--- config.mk ---
export PLATFORM = ihp-sg13g2
export DESIGN_NAME = escalonador_chamadas
export DESIGN_NICKNAME = d
export VERILOG_FILES = /design/src/rtl/escalonador_chamadas_pkg.sv /design/src/rtl/escalonador_chamadas_seletor.sv /design/src/rtl/escalonador_chamadas.sv
export SDC_FILE = /design/constraint.sdc
export NUM_CORES = 1
export LEC_CHECK = 0
export ABC_CLOCK_PERIOD_IN_PS = 2400
export BUFFER_PORTS_ARGS = -buffer_cell sg13g2_buf_2
export CAP_MARGIN = 20
export CORE_ASPECT_RATIO = 0.9
export CORE_MARGIN = 20
export CORE_UTILIZATION = 25
export CTS_CLUSTER_DIAMETER = 200
export DETAILED_ROUTE_END_ITERATION = 10
export RECOVER_POWER = 25
export SETUP_SLACK_MARGIN = 0.1
export SKIP_CTS_REPAIR_TIMING = 1
export SYNTH_ARGS = -nofsm -noshare
export SYNTH_HDL_FRONTEND = slang
export SYNTH_HIERARCHICAL = 1
export SYNTH_SLANG_ARGS = --single-unit
--- constraint.sdc ---
create_clock -name clock -period 2.4 [get_ports clock]
set_clock_uncertainty 0.2 [all_clocks]
set_input_delay 0.12 -clock clock [delete_from_list [all_inputs] [get_ports clock]]
set_output_delay 0.12 -clock clock [all_outputs]
set_load 0.03 [all_outputs]
--- src/rtl/escalonador_chamadas_pkg.sv ---
// Shared definitions for the elevator call scheduler: floor width, floor count,
// scheduler state encoding and direction constants.
package pkg_elevador;
  localparam int ANDAR_W     = 2;
  localparam int NUM_ANDARES = 4;

  typedef enum logic [1:0] {
    OCIOSO       = 2'b00,
    MOVENDO      = 2'b01,
    PORTA_ABERTA = 2'b10
  } estado_t;

  localparam logic SOBE  = 1'b1;
  localparam logic DESCE = 1'b0;
endpackage

--- src/rtl/escalonador_chamadas_seletor.sv ---
// SCAN next-floor selector: prefers calls in the current travel direction and
// reports a direction flip only when nothing remains ahead.
module seletor_proximo_andar
  import pkg_elevador::*;
(
  input  logic [NUM_ANDARES-1:0] req,
  input  logic [ANDAR_W-1:0]     andar_atual,
  input  logic                   subindo,
  output logic                   valido,
  output logic [ANDAR_W-1:0]     prox,
  output logic                   inverte
);
  logic               lo_ge_v, lo_gt_v, hi_le_v, hi_lt_v;
  logic [ANDAR_W-1:0] lo_ge, lo_gt, hi_le, hi_lt;

  // Descending scan keeps the lowest hit, ascending scan keeps the highest.
  always_comb begin
    lo_ge_v = 1'b0; lo_gt_v = 1'b0; hi_le_v = 1'b0; hi_lt_v = 1'b0;
    lo_ge = '0; lo_gt = '0; hi_le = '0; hi_lt = '0;
    for (int i = NUM_ANDARES-1; i >= 0; i--) begin
      if (req[i] && i >= int'(andar_atual)) begin lo_ge_v = 1'b1; lo_ge = ANDAR_W'(i); end
      if (req[i] && i >  int'(andar_atual)) begin lo_gt_v = 1'b1; lo_gt = ANDAR_W'(i); end
    end
    for (int i = 0; i < NUM_ANDARES; i++) begin
      if (req[i] && i <= int'(andar_atual)) begin hi_le_v = 1'b1; hi_le = ANDAR_W'(i); end
      if (req[i] && i <  int'(andar_atual)) begin hi_lt_v = 1'b1; hi_lt = ANDAR_W'(i); end
    end
  end

  always_comb begin
    if (subindo == SOBE) begin
      valido  = lo_ge_v | hi_lt_v;
      inverte = !lo_ge_v && hi_lt_v;
      prox    = lo_ge_v ? lo_ge : hi_lt;
    end else begin
      valido  = hi_le_v | lo_gt_v;
      inverte = !hi_le_v && lo_gt_v;
      prox    = hi_le_v ? hi_le : lo_gt;
    end
  end
endmodule

--- src/rtl/escalonador_chamadas.sv ---
// Elevator call scheduler: latches floor calls, picks targets with SCAN and
// times the door dwell, holding the door while the capacity alert is up.
module escalonador_chamadas #(
  parameter int NUM_ANDARES = 4,
  parameter int TEMPO_PORTA = 8,
  parameter int LARG_TEMPO  = 8
) (
  input  logic                   clock,
  input  logic                   reset_n,
  input  logic [NUM_ANDARES-1:0] chamada,
  input  logic [1:0]             andar_atual,
  input  logic                   alerta_capacidade,
  output logic [1:0]             andar_destino,
  output logic [NUM_ANDARES-1:0] pendentes,
  output logic                   porta_aberta,
  output logic                   subindo,
  output logic                   parado
);
  import pkg_elevador::*;

  localparam logic [LARG_TEMPO-1:0] TEMPO_EF =
    (TEMPO_PORTA < 1) ? LARG_TEMPO'(1) : LARG_TEMPO'(TEMPO_PORTA);
  localparam logic [LARG_TEMPO-1:0]  UM_T = LARG_TEMPO'(1);
  localparam logic [NUM_ANDARES-1:0] UM_A = NUM_ANDARES'(1);

  estado_t                 estado;
  logic [LARG_TEMPO-1:0]   timer;
  logic [NUM_ANDARES-1:0]  req, limpa;
  logic                    valido, inverte, aqui, chegou, abre;
  logic [1:0]              prox;

  // A call arriving this cycle counts immediately, giving 1-cycle decisions.
  assign req    = pendentes | chamada;
  assign aqui   = req[andar_atual];
  assign chegou = (andar_atual == andar_destino);

  // High on any cycle whose next state is PORTA_ABERTA.
  always_comb begin
    abre = 1'b0;
    case (estado)
      OCIOSO:       abre = aqui;
      MOVENDO:      abre = chegou;
      PORTA_ABERTA: abre = chamada[andar_atual] || alerta_capacidade || (timer > UM_T);
      default:      abre = 1'b0;
    endcase
  end

  assign limpa = abre ? (UM_A << andar_atual) : '0;

  seletor_proximo_andar u_seletor (
    .req         (req),
    .andar_atual (andar_atual),
    .subindo     (subindo),
    .valido      (valido),
    .prox        (prox),
    .inverte     (inverte)
  );

  always_ff @(posedge clock or negedge reset_n) begin
    if (!reset_n) begin
      estado        <= OCIOSO;
      pendentes     <= '0;
      andar_destino <= '0;
      porta_aberta  <= 1'b0;
      subindo       <= SOBE;
      parado        <= 1'b1;
      timer         <= '0;
    end else begin
      pendentes <= req & ~limpa;
      case (estado)
        OCIOSO: begin
          if (aqui) begin
            estado        <= PORTA_ABERTA;
            timer         <= TEMPO_EF;
            porta_aberta  <= 1'b1;
            andar_destino <= andar_atual;
          end else if (valido) begin
            estado        <= MOVENDO;
            andar_destino <= prox;
            parado        <= 1'b0;
            if (inverte) subindo <= ~subindo;
          end else begin
            andar_destino <= andar_atual;
          end
        end
        MOVENDO: begin
          if (chegou) begin
            estado       <= PORTA_ABERTA;
            timer        <= TEMPO_EF;
            porta_aberta <= 1'b1;
            parado       <= 1'b1;
          end else if (valido) begin
            // Direction is never flipped while travelling.
            andar_destino <= prox;
          end
        end
        PORTA_ABERTA: begin
          andar_destino <= andar_atual;
          if (chamada[andar_atual]) begin
            timer <= TEMPO_EF;
          end else if (!alerta_capacidade) begin
            if (timer <= UM_T) begin
              estado       <= OCIOSO;
              porta_aberta <= 1'b0;
              timer        <= '0;
            end else begin
              timer <= timer - UM_T;
            end
          end
        end
        default: begin
          estado       <= OCIOSO;
          porta_aberta <= 1'b0;
          parado       <= 1'b1;
          timer        <= '0;
        end
      endcase
    end
  end
endmodule

# Word-level counts from Yosys, hierarchy flattened
# Index checks and enable logic that the tools add are counted.
# totals
input_bits	9
latchBits	0
romBits	0
ff_bits	19
word_cells	136
ramBits	0
n_memories	0
output_inout_bits	9
# classes
bitwise_logic	8
n_div	0
n_lt_le_gt_ge	15
addsub	1
n_reduce_logical	26
eq_ne	14
shifts	1
multipliers	0
muxes	64
# ops
cell	n
$mux W2	23
$mux W8	5
$mux W1	27
$pmux W8 S3	1
$logic_and A1 B1 Y1	14
$ne A2 B2 Y1 const B	7
$pmux W2 S3	2
$reduce_and A5 Y1	2
$pmux W1 S3	3
$gt A8 B1 Y1 const B	1
$le A8 B1 Y1 const B	1
$reduce_and A4 Y1	2
$sub A8 B1 Y8 const B	1
$reduce_and A3 Y1	2
$and A4 B4 Y4	1
$bmux W1 S2	2
$ge A1 B2 Y1 const A	2
$gt A2 B2 Y1 const A	2
$le A2 B2 Y1 const A	2
$lt A1 B2 Y1 const A	2
$mux W4	1
$ne A2 B1 Y1 const B	2
$not A4 Y4	1
$or A4 B4 Y4	1
other kinds (17)	22

# Longest topological paths before layout
# Gate-level depths: netlist of the first run.
# logic_depth
ltp_word	10
ltp_mapped	9
depth_no_buf	9

# By module
# The synthesis of the first run kept the hierarchy.
# by_module_without_submodules
mod	seq_area_each_um2	area_each_um2	instances	cells_each
escalonador_chamadas	930.8	2044.7	1	127
seletor_proximo_andar	0.0	339.3	1	36

# Worst setup path before layout of the first run
# OpenSTA, ideal clock, no wires.
# synth_path
path_type	flip-flop to flip-flop
from	reg pendentes[2]
to	reg andar_destino[0]
required_ns	2.077
path_buffers	0
t_arrival_ns	1.133
path_slack_ns	0.945
period_less_slack_ns	1.455
setup_ns	0.123
stages_incl_launch_ff	9
cell_sequence	dfrbpq_1 -> nor2_1 -> inv_1 -> or4_2 -> nand2b_1 -> inv_1 -> and2_1 -> a221oi_1 -> nor2_1
# synth_via
elab_chain_cells	10
word_cells_on_any_way	36
classes_between	eq/ne: 1; mux: 27; bitwise: 3; reduce/logical: 5
# synth_lines
element	line_no	rtl
start, declared	escalonador_chamadas.sv:14	output logic [NUM_ANDARES-1:0] pendentes,
start signal, assigned	escalonador_chamadas.sv:69	pendentes <= req & ~limpa;
$or A4 B4 Y4 *	escalonador_chamadas.sv:33	assign req = pendentes | chamada;
via req[2]	escalonador_chamadas.sv:28	logic [NUM_ANDARES-1:0] req, limpa;
$logic_and A1 B1 Y1	escalonador_chamadas_seletor.sv:21	if (req[i] && i >= int'(andar_atual)) begin lo_ge_v = 1'b1; lo_ge = ANDAR_W'(i); end
$mux W1 (3 in series)	escalonador_chamadas_seletor.sv:21	
$or A1 B1 Y1	escalonador_chamadas_seletor.sv:32	valido = lo_ge_v | hi_lt_v;
$mux W1 *	escalonador_chamadas_seletor.sv:31	if (subindo == SOBE) begin
via valido	escalonador_chamadas.sv:29	logic valido, inverte, aqui, chegou, abre;
$mux W2	escalonador_chamadas.sv:77	end else if (valido) begin
$mux W2	escalonador_chamadas.sv:72	if (aqui) begin
$pmux W2 S3	escalonador_chamadas.sv:70	case (estado)
end signal, assigned	escalonador_chamadas.sv:76	andar_destino <= andar_atual;
end signal, assigned	escalonador_chamadas.sv:79	andar_destino <= prox;
end signal, assigned	escalonador_chamadas.sv:83	andar_destino <= andar_atual;
end, declared	escalonador_chamadas.sv:13	output logic [1:0] andar_destino,
# The timed path passes the listed nets; every way through them passes the cells marked *. The select of a mux whose other input is x is not followed.
# A chain may end at the register's enable or synchronous reset.

# Worst setup path after layout of the first run
# layout_path
from	in chamada[2]
to	reg subindo
# layout_via
elab_chain_cells	9
word_cells_on_any_way	25
classes_between	mux: 12; bitwise: 4; reduce/logical: 9
# layout_lines
element	line_no	rtl
start, declared	escalonador_chamadas.sv:10	input logic [NUM_ANDARES-1:0] chamada,
$or A4 B4 Y4 *	escalonador_chamadas.sv:33	
via req[2]	escalonador_chamadas.sv:28	
$logic_and A1 B1 Y1	escalonador_chamadas_seletor.sv:21	
$mux W1 (3 in series)	escalonador_chamadas_seletor.sv:21	
$logic_not A1 Y1	escalonador_chamadas_seletor.sv:33	inverte = !lo_ge_v && hi_lt_v;
$logic_and A1 B1 Y1	escalonador_chamadas_seletor.sv:33	
$mux W1 *	escalonador_chamadas_seletor.sv:31	
via inverte	escalonador_chamadas.sv:29	
$reduce_and A4 Y1 (no line) *	n/a	
end signal, assigned	escalonador_chamadas.sv:81	if (inverte) subindo <= ~subindo;
end, declared	escalonador_chamadas.sv:16	output logic subindo,
# Marked as above.

==> results of run 1 <==
[metal layers]
metal   global-route usage  up-vias  part of all wire
Metal2             0.07888      521              0.53
Metal1                   -      643                 -
Metal3             0.05422       14              0.46
Metal4                   0        0             0.012
Metal5                   0        -                 0
[path summary, 6_finish.rpt]
check / depth (start not counted) / slack, ns / endpoint / startpoint
worst max register to register: 9 / 0.84 / subindo / pendentes[2]
worst max-delay path: 11 / 0.64 / subindo / chamada[2]
min in group asynchronous: 2 / 0.37 / parado / reset_n
max in group asynchronous: 4 / 1.09 / subindo / reset_n
worst min register to register: 2 / 0.07 / timer[7] / timer[7]
worst min-delay path: 4 / 0.07 / timer[1] / alerta_capacidade
[power by group]
| part | switching [mW] | internal, mW |
|---|---|---|
| clock | 0.0706 | 0.0777 |
| sequential | 0.0465 | 0.556 |
| combinational | 0.236 | 0.148 |
[kinds of logic after synthesis]
family                    after synthesis
and+or+nand+nor                        67
AOI/OAI and AO/OA                      43
buffers and inverters                  24
DFF                                    19
muxes                                   7
xor gates and xnor gates                3
[synth_stat cells, types with 3 or more instances]
| master | instances | area (sq um) |
|---|---|---|
| nor2b_1 | 7 | 63.50 |
| nor2_1 | 16 | 116.1 |
| a21o_1 | 7 | 88.91 |
| mux2_1 | 4 | 72.58 |
| or2_1 | 4 | 36.29 |
| a22oi_1 | 4 | 43.39 |
| a21oi_1 | 13 | 117.9 |
| o21ai_1 | 17 | 154.2 |
| inv_1 | 18 | 97.98 |
| nor3_1 | 7 | 63.50 |
| xnor2_1 | 3 | 43.55 |
| dfrbpq_1 | 19 | 930.8 |
| and2_1 | 3 | 27.22 |
| nor4_1 | 3 | 32.66 |
| nand3_1 | 4 | 36.29 |
| nand2_1 | 10 | 72.58 |
| nand2b_1 | 5 | 45.36 |
[critical path: stages]
cell and delay [ns]:
dlygate4sd3_1 0.36, buf_2 0.08, nor2_1 0.13, inv_1 0.08, buf_1 0.15, mux2_1 0.16, a22oi_1 0.07, nor4_1 0.15
a21o_1 0.11, nand3b_1 0.10, xnor2_1 0.11
[state kept, by name (all words and copies together), names as in the netlist]
signal	flops
timer	8
pendentes	4
porta_aberta	1
parado	1
subindo	1
andar_destino	2
estado	2
[area by class of cell]
type	count	area, sq um
inverters	18	97.98
fillers	617	6283
repair buffers	32	293.9
clock inverters	1	5.443
clock buffers	5	72.58
multi-input cells	120	1246
flip-flops and latches	19	930.8
[placed cells by master, fill, tap and decap left out, drive strengths merged]
cell	count
mux4	2
inv	19
nand3b	2
nand2	10
or4	1
or2	4
nor2b	7
and2	3
buf	32
o21ai	17
a21oi	13
a21o	7
mux2	5
dfrbpq	19
nor4	3
nor2	17
nand2b	6
xnor2	3
nand3	4
nor3	8
or3	1
nand4	1
a221oi	2
a22oi	4
dlygate4sd3	5
==> results_dict.tcl, run 1 <==
set metrics [dict create \
    h-tree-depth 2 \
    peakVddDrop_v 0.003484 \
    crit_type "input pin to flip-flop" \
    synth_seq_area_share 0.3904 \
    ys_warn_count 4 \
    grt_max_degree 9 \
    dpl_cell_area_sq_um 2502 \
    crit_required_ns 2.27 \
    synth_mux_area_frac 0.07078 \
    die_x_microns 142.9 \
    grt_usage 0.03266 \
    cts_tree "built" \
    crit_arrival_ns 1.62 \
    power.leakage_nw 401.0 \
    io_pins 18 \
    wl_metal2_microns 2326 \
    grt_pass1_vias 1241 \
    antenna_found_initial 0 \
    wl_per_cell_microns 22.47 \
    nets 205 \
    fin_crit_sh 0.7315 \
    core_sq_um 8930 \
    status "complete, no violations" \
    grt.overflow.total 0 \
    grt_pass1_wl_microns 7041 \
    diodes 0 \
    synthCells 163 \
    drt_iter0_markers 31 \
    rows 23 \
    drv_cap 0 \
    layout_min_cycle_time_ns 1.755 \
    fin_area_sq_um 2647 \
    ctsRootBufferMaster "buf_4" \
    first_pass_iters 4 \
    finalSetupTns_ns 0 \
    port_buffers 17 \
    clk_path_buf_depth 2 \
    syn_area_per_cell_sq_um 14.63 \
    dp_cells 184 \
    synth_comb_area_leader "simple AND/OR/NAND/NOR gates" \
    wirelength_microns 4381 \
    clock_latency_ns 0.18 \
    syn_nets 172 \
    gp_congestion 0.4810 \
    netlist_area_sq_um 2384 \
    hold_ws_ns 0.06764 \
    synthSimpleGateAreaFrac 0.2519 \
    wl_metal4_microns 52 \
    die-area_sq_um 18960 \
    via_per_inst 6.041 \
    cts_sinks 19 \
    synth_compound_area_frac 0.1818 \
    fin_ws_ns 0.6445 \
    path_clk_slew_ns 0.04 \
    drc 0 \
    synth_xor_area_frac 0.01827 \
    drv_fanout 0 \
    hold_viol 0 \
    fmax_mhz 569.6 \
    rsz0062_at_grt "false" \
    p_total_mw 1.135 \
    setup_violations 0 \
    start_util 0.2670 \
    finalNonFillerCells 195 \
    worst_pin_slew_ns 0.2548 \
    drive_gt1_frac 0.09744 \
    vias 1178 \
    wl_metal3_microns 2002 \
    die_y_microns 132.6 \
    endpoint_kind "flip-flop" \
    synth_ff_type "dfrbpq_1" \
    power_density_nw_per_um2 428.7 \
    relSlewSlack 0.8984 \
    hp-class "input pin to flip-flop" \
    crit_fanout 7 \
    pre_cts_ws_ns 0.7345 \
    hpwlAfterDp_microns 3399 \
    fin_util 0.2964 \
    well_tap_count 0 \
    cp-start-kind "input pin" \
    synthToLayoutAreaGrowth_pct 11.04 \
    synth_seq_cells 19 \
    synth_cell_types 32 \
    cts_made_buffers 5 \
    drv_slew 0 \
    ant_nets 0 \
]
No activity file was read; power rests on OpenSTA's default activity.
==> inputs of run 2 (changes only) <==
ABC_CLOCK_PERIOD_IN_PS = 1800   (was 2400)
clock period = 1.8 ns   (was 2.4 ns; I/O delays follow)
==> run 2 against run 1 <==
  * The run now ends with negative hold slack unresolved
  * Setup slack got worse by 0.43 ns
  * Global-route usage about the same
  * Combinational power up 35%
  * Highest routed layer unchanged
  * Largest cell class unchanged
  * Cell area rose by 0.69%
==> results_dict.tcl, run 2 (synthesis gave the netlist of run 1 again) <==
set metrics [dict create \
    gp_congestion 0.4815 \
    first_pass_iters 4 \
    cts_tree "built" \
    slowest_stage "dlygate4sd3_1" \
    layout_min_cycle_time_ns 1.590 \
    start_util 0.2670 \
    cts_made_buffers 5 \
    grt_max_degree 9 \
    reg.largest.list "timer (8), pendentes (4)" \
    cts_sinks 19 \
    grt_pass1_wl_microns 6969 \
    rows 23 \
    antenna_found_initial 0 \
    rsz0062_at_grt "false" \
    top_register "timer" \
    hold_ws_ns -0.01274 \
    most-common-layout-cells "inv_1, dfrbpq_1, o21ai_1, buf_1, nor2_1" \
    h-tree-depth 2 \
    relSlewSlack 0.8612 \
    grt.overflow.total 0 \
    hp-class "input pin to flip-flop" \
    finalNonFillerCells 196 \
    top_usage_layer "Metal2" \
    cpLargestDelayFamily "buffers and inverters" \
    fin_crit_sh 0.8833 \
    die-area_sq_um 18960 \
    largest_reg_flops 8 \
    via_per_inst 6.143 \
    die_x_microns 142.9 \
    ctsRootBufferMaster "buf_4" \
    wirelength_microns 4245 \
    cp_common_cell "inv_1" \
    drv_slew 0 \
    worst_pin_slew_ns 0.3481 \
    wl_per_cell_microns 21.66 \
    vias 1204 \
    crit_fanout 8 \
    clk_path_buf_depth 2 \
    core_sq_um 8930 \
    synthToLayoutAreaGrowth_pct 11.80 \
    diodes 0 \
    ant_nets 0 \
    drive_gt1_frac 0.1020 \
    peakVddDrop_v 0.003217 \
    hpwlAfterDp_microns 3333 \
    grt_usage 0.03218 \
    fmax_mhz 628.9 \
    power.leakage_nw 401.1 \
    globalRoutemetal4Util 0 \
    crit_arrival_ns 1.45 \
    status "finished with violations" \
    drv_fanout 0 \
    grt_pass1_vias 1244 \
    drv_cap 0 \
    cp-start-kind "input pin" \
    failed_checks "negative hold slack" \
    endpoint_kind "flip-flop" \
    critical_path.cell_chain "dlygate4sd3_1 -> buf_2 -> nor2_2 -> inv_1 -> or4_2 -> nand2b_1 -> inv_1 -> and2_1 -> a221oi_1 -> nor2_1" \
    drc 0 \
    setup_violations 0 \
    grt.metal3_usage 0.05365 \
    die_y_microns 132.6 \
    cpPeakStageDelay_ns 0.36 \
    well_tap_count 0 \
    fin_util 0.2985 \
    path_buf_inv 4 \
    port_buffers 17 \
    metal2_usage 0.07743 \
    crit_type "input pin to flip-flop" \
    finalSetupTns_ns 0 \
    clock_latency_ns 0.18 \
    hold_viol 2 \
    path_clk_slew_ns 0.04 \
    io_pins 18 \
    crit_required_ns 1.66 \
    drt_iter0_markers 23 \
    nets 206 \
    dp_cells 184 \
    power_density_nw_per_um2 568.4 \
]
## run 2: path summary, 6_finish.rpt
kind	startpoint	endpoint	slack, ns	cells after the start
worst max register to register	pendentes[2]	subindo	0.26	9
max in group asynchronous	reset_n	pendentes[1]	0.77	3
min in group asynchronous	reset_n	timer[1]	0.35	2
worst max-delay path	chamada[3]	andar_destino[0]	0.21	10
worst min register to register	timer[7]	timer[7]	0.07	2
worst min-delay path	andar_atual[1]	pendentes[1]	-0.01	3
## run 2: tightest hold or removal path, cell delays in order
cell	delay [ns]
buf_2	0.12
nor2b_1	0.07
a21oi_1	0.06
## run 2: where the power goes
group	internal (mW)	switching, mW
Clock	0.104	0.0904
Sequential	0.742	0.0611
Combinational	0.206	0.311
Total	1.05	0.463
## run 2: per-stage QoR
stage | power (mW) | area, sq um | worst slack (ns)
3_3_place_gp | 1.325 | 2504 | 0.3106
4_1_cts | 1.525 | 2582 | 0.2867
6_report | 1.515 | 2665 | 0.2100
2_1_floorplan | 1.187 | 2384 | 0.3449
5_1_grt | 1.610 | 2665 | 0.1334
3_5_place_dp | 1.325 | 2504 | 0.2961
## run 2: metal layers
metal,share of wire,routed length (microns)
Metal2,0.52,2216
Metal4,0.011,47
Metal5,0,0
Metal3,0.47,1981
## run 2: layout make-up
| cell class | instances | area [sq um] |
|---|---|---|
| fillers | 610 | 6265 |
| multi-input cells | 120 | 1246 |
| flip-flops and latches | 19 | 930.8 |
| repair buffers | 33 | 312.1 |
| inverters | 18 | 97.98 |
| clock buffers | 5 | 72.58 |
| clock inverters | 1 | 5.443 |
==> inputs of run 3 (changes only) <==
ABC_AREA = 1   (was unset)
SETUP_SLACK_MARGIN = 0.4   (was 0.1)
==> run 3 against run 2 <==
  * The run now ends clean
  * Final cell count is 29% higher
  * Global-route usage rose by 0.20 points
  * Maximum frequency is 17% higher
  * Sequential power up 9.5%
  * Power up 27%
  * Non-clock buffer count increased by 3
  * Sequential share of layout area shrank 3.7 points
  * Combinational power up 59%
  * First-iteration DRC count up 140%
  * Largest power group unchanged
==> results_dict.tcl, run 3 <==
set metrics [dict create \
    seq_area_sq_um 936.2 \
    top_register "timer" \
    nets 260 \
    most-common-layout-cells "nand2_1, buf_1, inv_1" \
    power_density_nw_per_um2 641.0 \
    relSlewSlack 0.9035 \
    path_clk_slew_ns 0.04 \
    crit_required_ns 1.68 \
    gp_congestion 0.4854 \
    synth_seq_cells 19 \
    grt_pass1_wl_microns 7668 \
    power.leakage_nw 420.2 \
    synthTopCellsByArea "dfrbpq_1, nand2_1, nor2_2, nand2_2, nor2_1" \
    rows 24 \
    ys_warn_count 4 \
    synth_seq_area_share 0.3641 \
    syn_nets 217 \
    largest_reg_flops 8 \
    hold_viol 0 \
    synth_top_area_cell "dfrbpq_1" \
    drt_iter0_markers 56 \
    slowest_stage "dfrbpq_2" \
    h-tree-depth 2 \
    mostFrequentLayoutCell "nand2_1" \
    fin_crit_sh 0.7571 \
    first_pass_iters 4 \
    crit_fanout 5 \
    synth_common_cells "nand2_1, inv_1, nor2_1" \
    synthMostInstantiatedCell "nand2_1" \
    clock_latency_ns 0.19 \
    wl_metal2_microns 2544 \
    hpwlAfterDp_microns 3702 \
    layout_min_cycle_time_ns 1.363 \
    via_per_inst 5.492 \
    hp-class "input pin to flip-flop" \
    reg.largest.list "timer (8), pendentes (4)" \
    die_x_microns 146.6 \
    worst_pin_slew_ns 0.2419 \
    drive_gt1_frac 0.2897 \
    finalSetupTns_ns 0 \
    setup_violations 0 \
    clk_path_buf_depth 2 \
    drv_cap 0 \
    endpoint_kind "flip-flop" \
    cts_made_buffers 5 \
    p_total_mw 1.925 \
    ant_nets 0 \
    port_buffers 17 \
    well_tap_count 0 \
    synth_top_area_frac 0.3641 \
    multi_input_area_sq_um 1470 \
    cp-start-kind "flip-flop" \
    syn_area_per_cell_sq_um 12.29 \
    rsz0062_at_grt "true" \
    fmax_mhz 733.8 \
    die_y_microns 135.9 \
    wl_metal4_microns 155 \
    drv_fanout 0 \
    synthToLayoutAreaGrowth_pct 17.46 \
    antenna_found_initial 0 \
    netlist_area_sq_um 2556 \
    cp_common_cell "nand2_1" \
    die-area_sq_um 19930 \
    peakVddDrop_v 0.004377 \
    diodes 0 \
    synthCells 208 \
    cpPeakStageDelay_ns 0.19 \
    cts_tree "built" \
    start_util 0.2656 \
    core_sq_um 9624 \
    grt_max_degree 9 \
    drc 0 \
    drv_slew 0 \
    wirelength_microns 4872 \
    critical_path.cell_chain "nor2_2 -> inv_4 -> nand2_2 -> nor2b_2 -> nor2b_2 -> nand2_2 -> inv_2 -> nor2_2 -> nand3_1 -> nand2_1 -> nand2_1 -> nand3_1 -> nand2_1" \
    crit_type "flip-flop to flip-flop" \
    status "complete, no violations" \
    grt.overflow.total 0 \
    io_pins 18 \
    fill_cells 677 \
    grt_pass1_vias 1356 \
    grt_usage 0.03415 \
    vias 1384 \
    synth_cell_types 21 \
    ctsRootBufferMaster "buf_4" \
    synth_ff_type "dfrbpq_1" \
    wl_metal3_microns 2127 \
    wl_per_cell_microns 19.33 \
    cts_sinks 19 \
    crit_arrival_ns 1.24 \
]
==> run 3: kinds of logic (layout without fill, tap and decap cells) <==
| family | after synthesis | in the layout | synth area share |
|---|---|---|---|
| AOI/OAI and AO/OA | 25 | 25 | 0.1008 |
| DFF | 19 | 19 | 0.3641 |
| xor gates and xnor gates | 4 | 4 | 0.02271 |
| and+or+nand+nor | 131 | 131 | 0.4464 |
| buffers and inverters | 29 | 73 | 0.06601 |
==> run 3: path summary, 6_finish.rpt <==
check	start	end	slack [ns]	depth (start not counted)
max in group asynchronous	reset_n	porta_aberta	0.77	3
worst min register to register	timer[7]	timer[7]	0.08	2
worst min-delay path	andar_atual[1]	andar_destino[1]	0.05	5
min in group asynchronous	reset_n	timer[1]	0.32	2
worst max-delay path	pendentes[2]	andar_destino[0]	0.44	13
worst max register to register	pendentes[2]	andar_destino[0]	0.44	13
==> run 3: critical path, delay by kind of cell, from the launching register on <==
kind | cells | cell delay (ns)
buffers and inverters | 2 | 0.09
DFF | 1 | 0.19
and+or+nand+nor | 11 | 0.76
==> run 3: metal layers <==
layer | up-vias | global-route usage | part of all wire
Metal5 | - | 0 | 0.0090
Metal3 | 25 | 0.05649 | 0.44
Metal1 | 745 | - | -
Metal4 | 4 | 0 | 0.032
Metal2 | 610 | 0.08383 | 0.52
==> run 3: cell type report <==
type	instances	share of cell area
clock buffers	7	0.02900
inverters	29	0.06042
multi-input cells	160	0.4894
repair buffers	36	0.1076
flip-flops and latches	19	0.3118
clock inverters	1	0.001813
==> run 3: where the power goes <==
part	internal, mW	total [mW]	switching, mW
sequential	0.797	0.879	0.0817
clock	0.116	0.222	0.106
combinational	0.311	0.823	0.513
==> run 3: stage by stage <==
step	setup WS (ns)	std cells	util	instance area [sq um]	hold slack [ns]
global placement	0.3808	228	0.2851	2743	0.06994
floorplan	0.4144	208	-	2566	-0.01299
global route	0.3436	252	0.3120	3003	0.06107
CTS	0.3335	236	0.2947	2836	-0.09779
detailed placement	0.3479	228	0.2851	2743	0.06532
finish	0.4373	252	0.3120	3003	0.04699
